==> config.mk <==
export PLATFORM = asap7
export DESIGN_NAME = multicycle_control_unit
export DESIGN_NICKNAME = d
export VERILOG_FILES = /design/src/rtl/multicycle_control_unit.sv
export SDC_FILE = /design/constraint.sdc
export NUM_CORES = 1
export LEC_CHECK = 0
export ABC_CLOCK_PERIOD_IN_PS = 460
export BUFFER_PORTS_ARGS = -buffer_cell BUFx2_ASAP7_75t_R
export CORE_ASPECT_RATIO = 0.9
export CORE_MARGIN = 2.5
export CORE_UTILIZATION = 32
export CORNER = WC
export CTS_CLUSTER_SIZE = 24
export DETAILED_ROUTE_END_ITERATION = 10
export GPL_ROUTABILITY_DRIVEN = 0
export PLACE_DENSITY = 0.59
export SLEW_MARGIN = 20
export SYNTH_ARGS = -nofsm -noshare
export SYNTH_HDL_FRONTEND = slang
export SYNTH_SLANG_ARGS = --single-unit
==> constraint.sdc <==
# times in ps, capacitances in fF
create_clock -name clk -period 460 [get_ports clk]
set_clock_uncertainty 10 [all_clocks]
set_input_delay 46 -clock clk [delete_from_list [all_inputs] [get_ports clk]]
set_output_delay 46 -clock clk [all_outputs]
set_load 0.5 [all_outputs]
==> src/rtl/multicycle_control_unit.sv <==
// ============================================================================
// Module   : multicycle_control_unit
// Purpose  : FETCH/DECODE/EXEC/MEM/WB/TRAP sequencer for the multi-cycle core
// Revision : 1.0
// ============================================================================
`default_nettype none

module multicycle_control_unit #(
    parameter bit          SUBWORD_EN  = 1'b1,
    parameter int unsigned MEM_TIMEOUT = 0
) (
    input  logic       clk,
    input  logic       rst,
    input  logic [6:0] opcode,
    input  logic [6:0] funct7,
    input  logic [2:0] funct3,
    input  logic       instr_ready,
    input  logic       data_ready,
    input  logic       trap_clear,
    output logic [3:0] alu_op,
    output logic [2:0] branch_cond,
    output logic       data_read_en,
    output logic       data_write_en,
    output logic [2:0] data_size,
    output logic [1:0] mem_to_reg,
    output logic       reg_write_en,
    output logic       alu_a_src,
    output logic       alu_b_src,
    output logic       instr_read_en,
    output logic       ir_write_en,
    output logic       pc_write_en,
    output logic       illegal_instr,
    output logic       bus_error,
    output logic [2:0] state
);

    typedef enum logic [2:0] {
        S_FETCH  = 3'd0,
        S_DECODE = 3'd1,
        S_EXEC   = 3'd2,
        S_MEM    = 3'd3,
        S_WB     = 3'd4,
        S_TRAP   = 3'd5
    } state_t;

    localparam logic [16:0] C_TIMEOUT = 17'(MEM_TIMEOUT);

    state_t      r_state;
    logic [15:0] r_wait_cnt;
    logic        r_illegal, r_bus_err;
    logic [3:0]  r_alu_op;
    logic [2:0]  r_branch_cond, r_data_size;
    logic [1:0]  r_mem_to_reg;
    logic        r_a_src, r_b_src, r_is_ld, r_is_st, r_is_br;

    logic       w_legal, w_a_src, w_b_src, w_is_ld, w_is_st, w_is_br;
    logic [3:0] w_alu_op;
    logic [2:0] w_branch_cond, w_data_size;
    logic [1:0] w_mem_to_reg;
    logic       w_timeout, w_run;
    logic       w_unused;

    // funct7 is reserved for future opcodes
    assign w_unused = ^funct7;

    always_comb begin
        w_legal       = 1'b1;
        w_alu_op      = 4'd0;
        w_branch_cond = 3'b010;
        w_mem_to_reg  = 2'b00;
        w_a_src       = 1'b0;
        w_b_src       = 1'b0;
        w_data_size   = 3'b000;
        w_is_ld       = 1'b0;
        w_is_st       = 1'b0;
        w_is_br       = 1'b0;
        case (opcode)
            7'b0000000: begin w_is_ld = 1'b1; w_b_src = 1'b1; w_mem_to_reg = 2'b01; end
            7'b0000100: begin w_is_st = 1'b1; w_b_src = 1'b1; end
            7'b0001000: w_alu_op = 4'd0;
            7'b0001100: w_alu_op = 4'd1;
            7'b0010000: w_alu_op = 4'd2;
            7'b0010100: w_alu_op = 4'd3;
            7'b0011000: w_alu_op = 4'd4;
            7'b0011100: w_alu_op = 4'd5;
            7'b0100000: w_alu_op = 4'd6;
            7'b0100100: w_alu_op = 4'd7;
            7'b0101100: begin w_is_br = 1'b1; w_a_src = 1'b1; w_b_src = 1'b1; w_branch_cond = 3'b000; end
            7'b0110000: begin w_is_br = 1'b1; w_a_src = 1'b1; w_b_src = 1'b1; w_branch_cond = 3'b001; end
            7'b0110100: begin w_is_br = 1'b1; w_a_src = 1'b1; w_b_src = 1'b1; w_branch_cond = 3'b011; end
            7'b0111000: begin w_alu_op = 4'd8; w_b_src = 1'b1; end
            default:    w_legal = 1'b0;
        endcase
        if ((w_is_ld || w_is_st) && SUBWORD_EN) begin
            if (funct3 inside {3'b000, 3'b001, 3'b010, 3'b100, 3'b101})
                w_data_size = funct3;
            else
                w_legal = 1'b0;
        end
    end

    // Trap on the edge that ends the N-th consecutive low cycle; data_ready wins
    assign w_timeout = (C_TIMEOUT != 17'd0) && !data_ready
                    && ((17'(r_wait_cnt) + 17'd1) == C_TIMEOUT);

    always_ff @(posedge clk) begin
        if (rst) begin
            r_state       <= S_FETCH;
            r_wait_cnt    <= 16'd0;
            r_illegal     <= 1'b0;
            r_bus_err     <= 1'b0;
            r_alu_op      <= 4'd0;
            r_branch_cond <= 3'b010;
            r_data_size   <= 3'b000;
            r_mem_to_reg  <= 2'b00;
            r_a_src       <= 1'b0;
            r_b_src       <= 1'b0;
            r_is_ld       <= 1'b0;
            r_is_st       <= 1'b0;
            r_is_br       <= 1'b0;
        end else begin
            case (r_state)
                S_FETCH: if (instr_ready) r_state <= S_DECODE;
                S_DECODE: begin
                    if (!w_legal) begin
                        r_state   <= S_TRAP;
                        r_illegal <= 1'b1;
                    end else begin
                        r_state       <= S_EXEC;
                        r_alu_op      <= w_alu_op;
                        r_branch_cond <= w_branch_cond;
                        r_data_size   <= w_data_size;
                        r_mem_to_reg  <= w_mem_to_reg;
                        r_a_src       <= w_a_src;
                        r_b_src       <= w_b_src;
                        r_is_ld       <= w_is_ld;
                        r_is_st       <= w_is_st;
                        r_is_br       <= w_is_br;
                    end
                end
                S_EXEC: begin
                    r_wait_cnt <= 16'd0;
                    if (r_is_br)                 r_state <= S_FETCH;
                    else if (r_is_ld || r_is_st) r_state <= S_MEM;
                    else                         r_state <= S_WB;
                end
                S_MEM: begin
                    if (data_ready) begin
                        r_state <= r_is_ld ? S_WB : S_FETCH;
                    end else if (w_timeout) begin
                        r_state   <= S_TRAP;
                        r_bus_err <= 1'b1;
                    end else if (r_wait_cnt != 16'hFFFF) begin
                        r_wait_cnt <= r_wait_cnt + 16'd1;
                    end
                end
                S_WB: r_state <= S_FETCH;
                S_TRAP: begin
                    if (trap_clear) begin
                        r_state   <= S_FETCH;
                        r_illegal <= 1'b0;
                        r_bus_err <= 1'b0;
                    end
                end
                default: r_state <= S_FETCH;
            endcase
        end
    end

    // Strobes are suppressed while rst is high so a reset never commits a write
    assign w_run         = !rst;
    assign instr_read_en = w_run && (r_state == S_FETCH);
    assign ir_write_en   = instr_read_en && instr_ready;
    assign data_read_en  = w_run && (r_state == S_MEM) && r_is_ld;
    assign data_write_en = w_run && (r_state == S_MEM) && r_is_st;
    assign reg_write_en  = w_run && (r_state == S_WB);
    assign pc_write_en   = w_run && (((r_state == S_EXEC) && r_is_br)
                                  || (r_state == S_WB)
                                  || ((r_state == S_MEM) && r_is_st && data_ready));

    assign alu_op        = r_alu_op;
    assign branch_cond   = r_branch_cond;
    assign data_size     = r_data_size;
    assign mem_to_reg    = r_mem_to_reg;
    assign alu_a_src     = r_a_src;
    assign alu_b_src     = r_b_src;
    assign illegal_instr = r_illegal;
    assign bus_error     = r_bus_err;
    assign state         = r_state;

endmodule

`default_nettype wire
==> impl_metrics.csv, run 1 <==
group,metric,value,unit
timing,hold_viol,0,
clocking,cts.htree.levels,1,
job,max_cap_viol_count,0,
finish,nets,221,
floorplanning,coreArea,60.2,um^2
drt,m4WireLength,56,um
clocking,clk_path_buf_depth,2,
critical_path,worstPathRequired,404,ps
power_and_ir_drop,power-per-cell-area,5670,nW/um^2
clocking,cts_root_buffer,"BUFx2",
place,port_buffers,36,
critical_path,ff2ff_setup_slack,88,ps
synthesis,synth_warnings,1,
clocking,ctsHoldBuffers,0,
drt,post_drt_wl_per_cell,1.81,um
drt,vias,1598,
power_and_ir_drop,ir_drop,1.36,mV
synthesis,syn_avg_cell_area,0.117,um^2
synthesis,synth_ff_type,"DFFHQNx1",
clocking,path_clk_slew,50,ps
timing,max_freq,2280,MHz
floorplanning,dieArea,167,um^2
critical_path,r2r.worst_path.cells,5,
floorplanning,die_width,13.3,um
critical_path,r2r_end,"branch_cond[1]",
critical_path,cpPeakStageDelay,127,ps
critical_path,worstPathArrival,383,ps
drt,totalWireLength,457,um
hold_path,hold_end,"data_size[1]",
timing,tightestPinTransition,154,ps
place,dpl.hpwl,369,um
synthesis,netlist_instances,171,
critical_path,end_kind,"output pin",
drt,viasPerCell,6.34,
clocking,clock_latency,67,ps
clocking,cts_resized,0,
finish,multi_input_area,11.8,um^2
timing,setup_violations,0,
timing,fin_ws,21.3,ps
critical_path,start_kind,"flip-flop",
grt,first_global_vias,1405,
critical_path,cp_cell_sequence,"INVx2 -> AND3x1 -> AO21x1 -> AO32x1 -> BUFx2",
hold_path,hp-start,"funct3[1]",
finish,fill_cells,327,
grt,overflow,0,
drt,wl_m2,190,um
clocking,cts.sinks,17,
power_and_ir_drop,leakage,283,nW
drt,antenna_left,0,
grt,grt_pass1_wl,702,um
synthesis,async_flop_share,0,%
floorplanning,die_h,12.5,um
timing,setup_tns,0,ps
critical_path,cp_slowest_cell,"DFFHQNx1",
clocking,cts_tree,"done",
floorplanning,initial_core_util,33.2,%
timing,slew_headroom,51.9,%
timing,rsz0062_at_grt,"false",
timing,period_minus_slack,439,ps
floorplanning,top_level_ports,47,
place,dp_slack,61.4,ps
critical_path,path_buf_inv,2,
grt,grt_max_degree,13,
synthesis,yosys.cell_types.count,29,
drt,drt-initial-drc-count,76,
synthesis,seq_area_frac_synth,24.8,%
synthesis,synth_seq_cells,17,
hold_path,hold_depth,3,
finish,final_layout_size_suffix_gt1_share,39.4,%
critical_path,rr_startpoint,"state[2]",
finish,largest_register_ffs,4,
synthesis,syn_area,20.0,um^2
drt,wl_m3,194,um
finish,seq_area,4.96,um^2
timing,period_share,95.4,%
floorplanning,rows,27,
critical_path,cp_top_family,"flip-flops",
clocking,cts_inserted_buffers,3,
critical_path,worstPathMaxFanout,8,
finish,num_antenna_cells,0,
grt,grt_usage,3.23,%
drt,route.detailed.drc,0,
finish,syn_to_final_growth,15.8,%
critical_path,path_class,"flip-flop to output pin",
outcome,outcome,"completed",
timing,drv_slew,0,
hold_path,worst_hold_path_type,"primary input to flip-flop",
drt,first_pass_iters,2,
## worst max path at each step
stage / endpoint / cells after the start / startpoint
finish: pc_write_en / 5 / state[1]
global route: pc_write_en / 4 / state[0]
CTS: pc_write_en / 5 / state[2]
detailed placement: branch_cond[1] / 5 / opcode[4]
global placement: branch_cond[1] / 5 / opcode[5]
floorplan: alu_op[0] / 7 / state[1]
## logic make-up after synthesis
group	share of synthesized area [%]
XOR/XNOR	1.60
AND/OR/NAND/NOR	34.1
flip-flops	24.8
other	0.219
buffers and inverters	15.8
AO/OA/AOI/OAI	23.4
## report_power, final
| group | switching [mW] | internal (mW) | total [mW] |
|---|---|---|---|
| logic | 0.0298 | 0.0295 | 0.0596 |
| registers | 0.00606 | 0.0420 | 0.0481 |
| clock network | 0.0111 | 0.0124 | 0.0235 |
## through the flow
step	cells	power, mW	util, %	hold WS (ps)	instance area (um^2)
2_1_floorplan	173	0.0982	-	66.6	20.1
3_3_place_gp	245	0.107	37.4	99.4	22.5
3_5_place_dp	245	0.107	37.4	98.9	22.5
4_1_cts	249	0.129	38.1	21.7	22.9
5_1_grt	252	0.137	38.4	20.5	23.2
6_report	252	0.131	38.4	21.6	23.2
## cells in the final DEF, fill, tap and decap left out, drive strengths merged
master  instances
NAND2           3
AND3           10
OA211           7
AO211           1
NOR2           13
OR3             4
OR5             2
OR2             3
OA221           1
AO21            8
OR4            11
AND4           16
OAI21           3
OA31            6
AND5            1
TIELO           3
NOR3            3
OA21            5
BUF            47
AOI211          1
DFFHQN         17
XOR2            2
AND2            4
INV            25
AO31            1
AO32            1
## worst reg2reg max path, delay by kind of cell (launching register included)
kind	cells	stage delay, ps
and+or+nand+nor	3	135
AOI/OAI and AO/OA	1	68
buffers and inverters	1	43
DFF	1	99
## cell usage after synthesis, types with 4 or more instances
master	count	share of area (%)
INVx1	24	5.3
DFFHQNx1	17	25
AND4x1	16	8.2
BUFx2	15	5.5
NOR2x1	13	5.7
OR4x1	11	5.6
AND3x1	10	4.4
AO21x1	8	3.5
OA211x2	7	4.1
BUFx6f	6	4.4
OA31x2	6	6.6
OA21x2	5	2.6
AND2x2	4	1.8
OR3x1	4	1.8
## metal layers
metal	global-route usage (%)	share of wire, %	up-vias
M4	1.56	12	19
M1	-	-	649
M3	5.47	42	87
M5	1.10	3.5	0
M6	0	0	0
M7	0	0	-
M2	7.62	42	843
## area by class of cell
type / instances / share of cell area (%)
Clock buffer: 4 / 1.83
Inverter: 25 / 4.79
Multi-Input combinational cell: 106 / 51.1
Sequential cell: 17 / 21.4
Tap cell: 54 / 6.80
Tie cell: 3 / 0.567
Timing Repair Buffer: 43 / 13.5
## timing repair
action                                  CTS  global route
endpoints found under the hold margin     0             0
setup buffers                             0             3
endpoints found under the setup margin    0             1
Power figures use the tool's default switching activity.
==> run 2: changes to the inputs <==
Settings changed: ABC_CLOCK_PERIOD_IN_PS 460 to 410.
Clock period 460 ps to 410 ps, I/O delays scaled along.
==> impl_metrics.csv, run 2 (synthesis results as in run 1) <==
group,metric,value,unit
floorplanning,die_width,13.3,um
floorplanning,top_level_ports,47,
grt,grt_usage,3.33,%
drt,post_drt_wl_per_cell,1.76,um
critical_path,worstPathMaxFanout,7,
grt,first_global_vias,1492,
floorplanning,rows,27,
timing,tightestPinTransition,152,ps
place,placed_cells,250,
critical_path,start_kind,"flip-flop",
floorplanning,die_h,12.5,um
clocking,cts.sinks,17,
drt,first_pass_iters,2,
critical_path,cp_cell_sequence,"BUFx3 -> INVx4 -> AND3x1 -> AO21x1 -> AO32x1 -> BUFx3",
timing,slew_headroom,52.4,%
timing,drv_slew,0,
critical_path,path_buf_inv,3,
grt,grt_max_degree,13,
timing,setup_violations,0,
power_and_ir_drop,power-per-cell-area,6380,nW/um^2
place,dpl.hpwl,376,um
critical_path,end_kind,"output pin",
timing,hold_viol,0,
critical_path,worstPathRequired,359,ps
drt,viasPerCell,6.15,
power_and_ir_drop,leakage,303,nW
drt,totalWireLength,459,um
job,max_cap_viol_count,0,
critical_path,cp_top_family,"flip-flops",
finish,nets,230,
clocking,ctsHoldBuffers,0,
timing,max_freq,2510,MHz
critical_path,cpPeakStageDelay,92,ps
floorplanning,initial_core_util,33.2,%
drt,route.detailed.drc,0,
place,placed_area,22.9,um^2
hold_path,worst_hold_path_type,"primary input to flip-flop",
critical_path,path_class,"flip-flop to output pin",
finish,final_layout_size_suffix_gt1_share,43.0,%
timing,whs,19.1,ps
finish,final_cell_area,23.9,um^2
drt,antenna_left,0,
clocking,clock_latency,66,ps
timing,rsz0062_at_grt,"true",
timing,period_share,97.3,%
timing,period_minus_slack,399,ps
clocking,cts_inserted_buffers,3,
outcome,outcome,"completed",
finish,syn_to_final_growth,19.8,%
grt,grt_pass1_wl,729,um
drt,vias,1605,
finish,mostFrequentLayoutCells,"50 x BUFx2, 23 x INVx1, 16 x AND4x1, 16 x DFFHQNx1, 13 x NOR2x1",
critical_path,cp_slowest_cell,"DFFHQNx1",
floorplanning,dieArea,167,um^2
critical_path,worstPathArrival,348,ps
clocking,path_clk_slew,50,ps
grt,overflow,0,
finish,final_common_cell,"BUFx2",
clocking,cts_root_buffer,"BUFx2",
critical_path,worst_path_most_repeated_cell,"BUFx3",
clocking,cts.htree.levels,1,
power_and_ir_drop,ir_drop,1.59,mV
drt,drt-initial-drc-count,104,
finish,fin_cells,261,
clocking,clk_path_buf_depth,2,
floorplanning,coreArea,60.2,um^2
place,port_buffers,36,
finish,num_antenna_cells,0,
finish,final_util,39.7,%
finish,largest_register_ffs,4,
clocking,cts_tree,"done",
run 2: what timing repair did:
| item | 4_1_cts | 5_1_grt |
|---|---|---|
| pin swaps | 0 | 2 |
| resized for setup | 2 | 4 |
| endpoints found under the setup margin | 1 | 1 |
| gates cloned | 0 | 0 |
| setup buffers | 4 | 3 |
run 2: power by group:
part	switching, mW	leakage, nW	internal [mW]
Combinational	0.0392	251	0.0369
Sequential	0.00264	45.3	0.0475
Clock	0.0124	7.07	0.0139
run 2: area by class of cell:
class	instances	area (um^2)
tie	3	0.131
clock buffer	4	0.423
fill	356	36.3
tap	54	1.57
multi-input combinational	106	11.8
inverter	25	1.15
sequential	17	4.97
timing repair buffer	52	3.86
run 2: worst paths after layout:
kind	start	to	slack, ps	depth (start not counted)
worst max-delay path	state[1]	pc_write_en	11	6
worst min-delay path	funct3[1]	data_size[1]	19	3
worst max register to register	state[1]	alu_b_src	27	6
worst min register to register	data_size[0]	data_size[0]	100	2
run 2: tightest hold or removal path, delay by kind of cell:
kind,cells,cell delay [ps]
AOI/OAI and AO/OA,1,29
buffers and inverters,1,28
and+or+nand+nor,1,25
run 2: per-layer routing:
layer | GRT usage (%) | vias to the layer above | wire, um
M6 | 0 | 0 | 0
M1 | - | 667 | -
M4 | 1.54 | 18 | 52
M7 | 0 | - | 0
M3 | 5.89 | 71 | 194
M5 | 1.15 | 0 | 16
M2 | 7.64 | 849 | 196
run 2: through the flow:
stage	setup TNS [ps]	worst slack [ps]	total power, mW
finish	0	11.1	0.153
global placement	0	33.0	0.122
floorplan	0	31.4	0.110
CTS	0	1.35	0.152
detailed placement	0	32.9	0.122
global route	-5.74	-5.74	0.160
==> run 3: changes to the inputs <==
Settings changed: CTS_BUF_LIST from default to BUFx16f_ASAP7_75t_R.
==> impl_metrics.csv, run 3 (synthesis results as in run 1) <==
group,metric,value,unit
outcome,outcome,"completed",
clocking,clk_path_buf_depth,2,
critical_path,cpPeakStageDelay,79,ps
power_and_ir_drop,ir_drop,2.18,mV
floorplanning,coreArea,60.2,um^2
timing,rsz0062_at_grt,"false",
finish,final_cell_area,24.2,um^2
timing,slew_headroom,52.2,%
timing,period_minus_slack,386,ps
power_and_ir_drop,power-per-cell-area,7450,nW/um^2
timing,setup_violations,0,
grt,first_global_vias,1471,
finish,final_layout_size_suffix_gt1_share,42.2,%
critical_path,cp_slowest_cell,"DFFHQNx1",
grt,overflow,0,
critical_path,worst_path_most_repeated_cell,"BUFx2",
critical_path,worstPathMaxFanout,5,
floorplanning,die_h,12.5,um
critical_path,worstPathRequired,359,ps
finish,syn_to_final_growth,21.2,%
drt,post_drt_wl_per_cell,1.78,um
drt,totalWireLength,458,um
finish,num_antenna_cells,0,
drt,route.detailed.drc,0,
drt,first_pass_iters,2,
finish,final_common_cell,"BUFx2",
floorplanning,rows,27,
timing,max_freq,2590,MHz
clocking,cts_tree,"done",
drt,antenna_left,0,
grt,grt_pass1_wl,725,um
critical_path,start_kind,"flip-flop",
critical_path,worstPathArrival,335,ps
grt,grt_usage,3.34,%
critical_path,cp_cell_sequence,"BUFx2 -> OR4x1 -> NOR2x1 -> AO32x1 -> BUFx2",
timing,drv_slew,0,
floorplanning,top_level_ports,47,
critical_path,cp_top_family,"simple AND/OR/NAND/NOR gates",
critical_path,path_class,"flip-flop to output pin",
grt,grt_max_degree,13,
place,dpl.hpwl,376,um
clocking,clock_latency,50,ps
timing,setup_tns,0,ps
finish,mostFrequentLayoutCells,"48 x BUFx2, 23 x INVx1, 16 x AND4x1, 16 x DFFHQNx1, 13 x NOR2x1",
power_and_ir_drop,leakage,309,nW
critical_path,path_buf_inv,2,
clocking,cts.htree.levels,1,
floorplanning,initial_core_util,33.2,%
clocking,cts.sinks,17,
floorplanning,die_width,13.3,um
drt,vias,1588,
timing,tightestPinTransition,153,ps
critical_path,end_kind,"output pin",
clocking,path_clk_slew,14,ps
place,placed_area,22.9,um^2
job,max_cap_viol_count,0,
clocking,cts_inserted_buffers,3,
hold_path,worst_hold_path_type,"primary input to flip-flop",
finish,nets,227,
clocking,cts_root_buffer,"BUFx16f",
timing,hold_viol,0,
drt,viasPerCell,6.16,
floorplanning,dieArea,167,um^2
finish,largest_register_ffs,4,
timing,period_share,94.2,%
place,port_buffers,36,
drt,drt-initial-drc-count,106,
## run 3: changes by cell type in the layout (fill, tap and decap cells not counted), sizes merged
cell,before,now
BUF,56,52
INV,25,26
## run 3: per-stage QoR
stage	setup slack (ps)	util, %	cells	power [mW]	hold WS (ps)
after global placement	33.0	38.0	250	0.122	99.6
after CTS	5.89	39.9	256	0.179	45.7
final	23.9	40.2	258	0.181	45.8
after detailed placement	32.9	38.0	250	0.122	100
after global routing	5.51	40.2	258	0.187	47.2
after floorplan	31.4	-	173	0.110	61.6
## run 3: routing by layer
metal | global-route usage [%] | up-vias | routed length (um)
M4 | 1.68 | 19 | 50
M6 | 0 | 0 | 0
M3 | 5.74 | 73 | 190
M5 | 1.15 | 0 | 16
M1 | - | 661 | -
M7 | 0 | - | 0
M2 | 7.72 | 835 | 200
## run 3: final cells by class
type                       instances  area (um^2)
clock buffer                       3        0.962
clock inverter                     1       0.0583
fill                             353         36.0
inverter                          25         1.12
multi-input combinational        106         11.8
sequential                        17         4.97
tap                               54         1.57
tie                                3        0.131
timing repair buffer              49         3.59
## run 3: final timing paths
| check | from | to | slack [ps] | cells after the start |
|---|---|---|---|---|
| hold reg to reg | data_size[0] | data_size[0] | 100 | 2 |
| setup reg to reg | state[1] | alu_b_src | 41 | 6 |
| setup / recovery | state[1] | pc_write_en | 24 | 5 |
| hold / removal | funct3[1] | data_size[1] | 46 | 3 |
## run 3: worst min-delay path: stages
cell and delay, ps:
BUFx2 28, AND4x1 25, AO21x1 29
## run 3: what timing repair did
| action | in CTS | in global routing |
|---|---|---|
| setup endpoints to repair | 1 | 1 |
| setup buffers | 2 | 2 |
| gates cloned | 0 | 0 |
| hold buffers | 0 | 0 |
| gates resized for setup | 0 | 2 |
| pin swaps | 0 | 0 |
## run 3: report_power, final
part           internal [mW]  switching (mW)  leakage [nW]
clock                 0.0400          0.0159          21.9
combinational         0.0350          0.0371           242
sequential            0.0483         0.00393          45.3
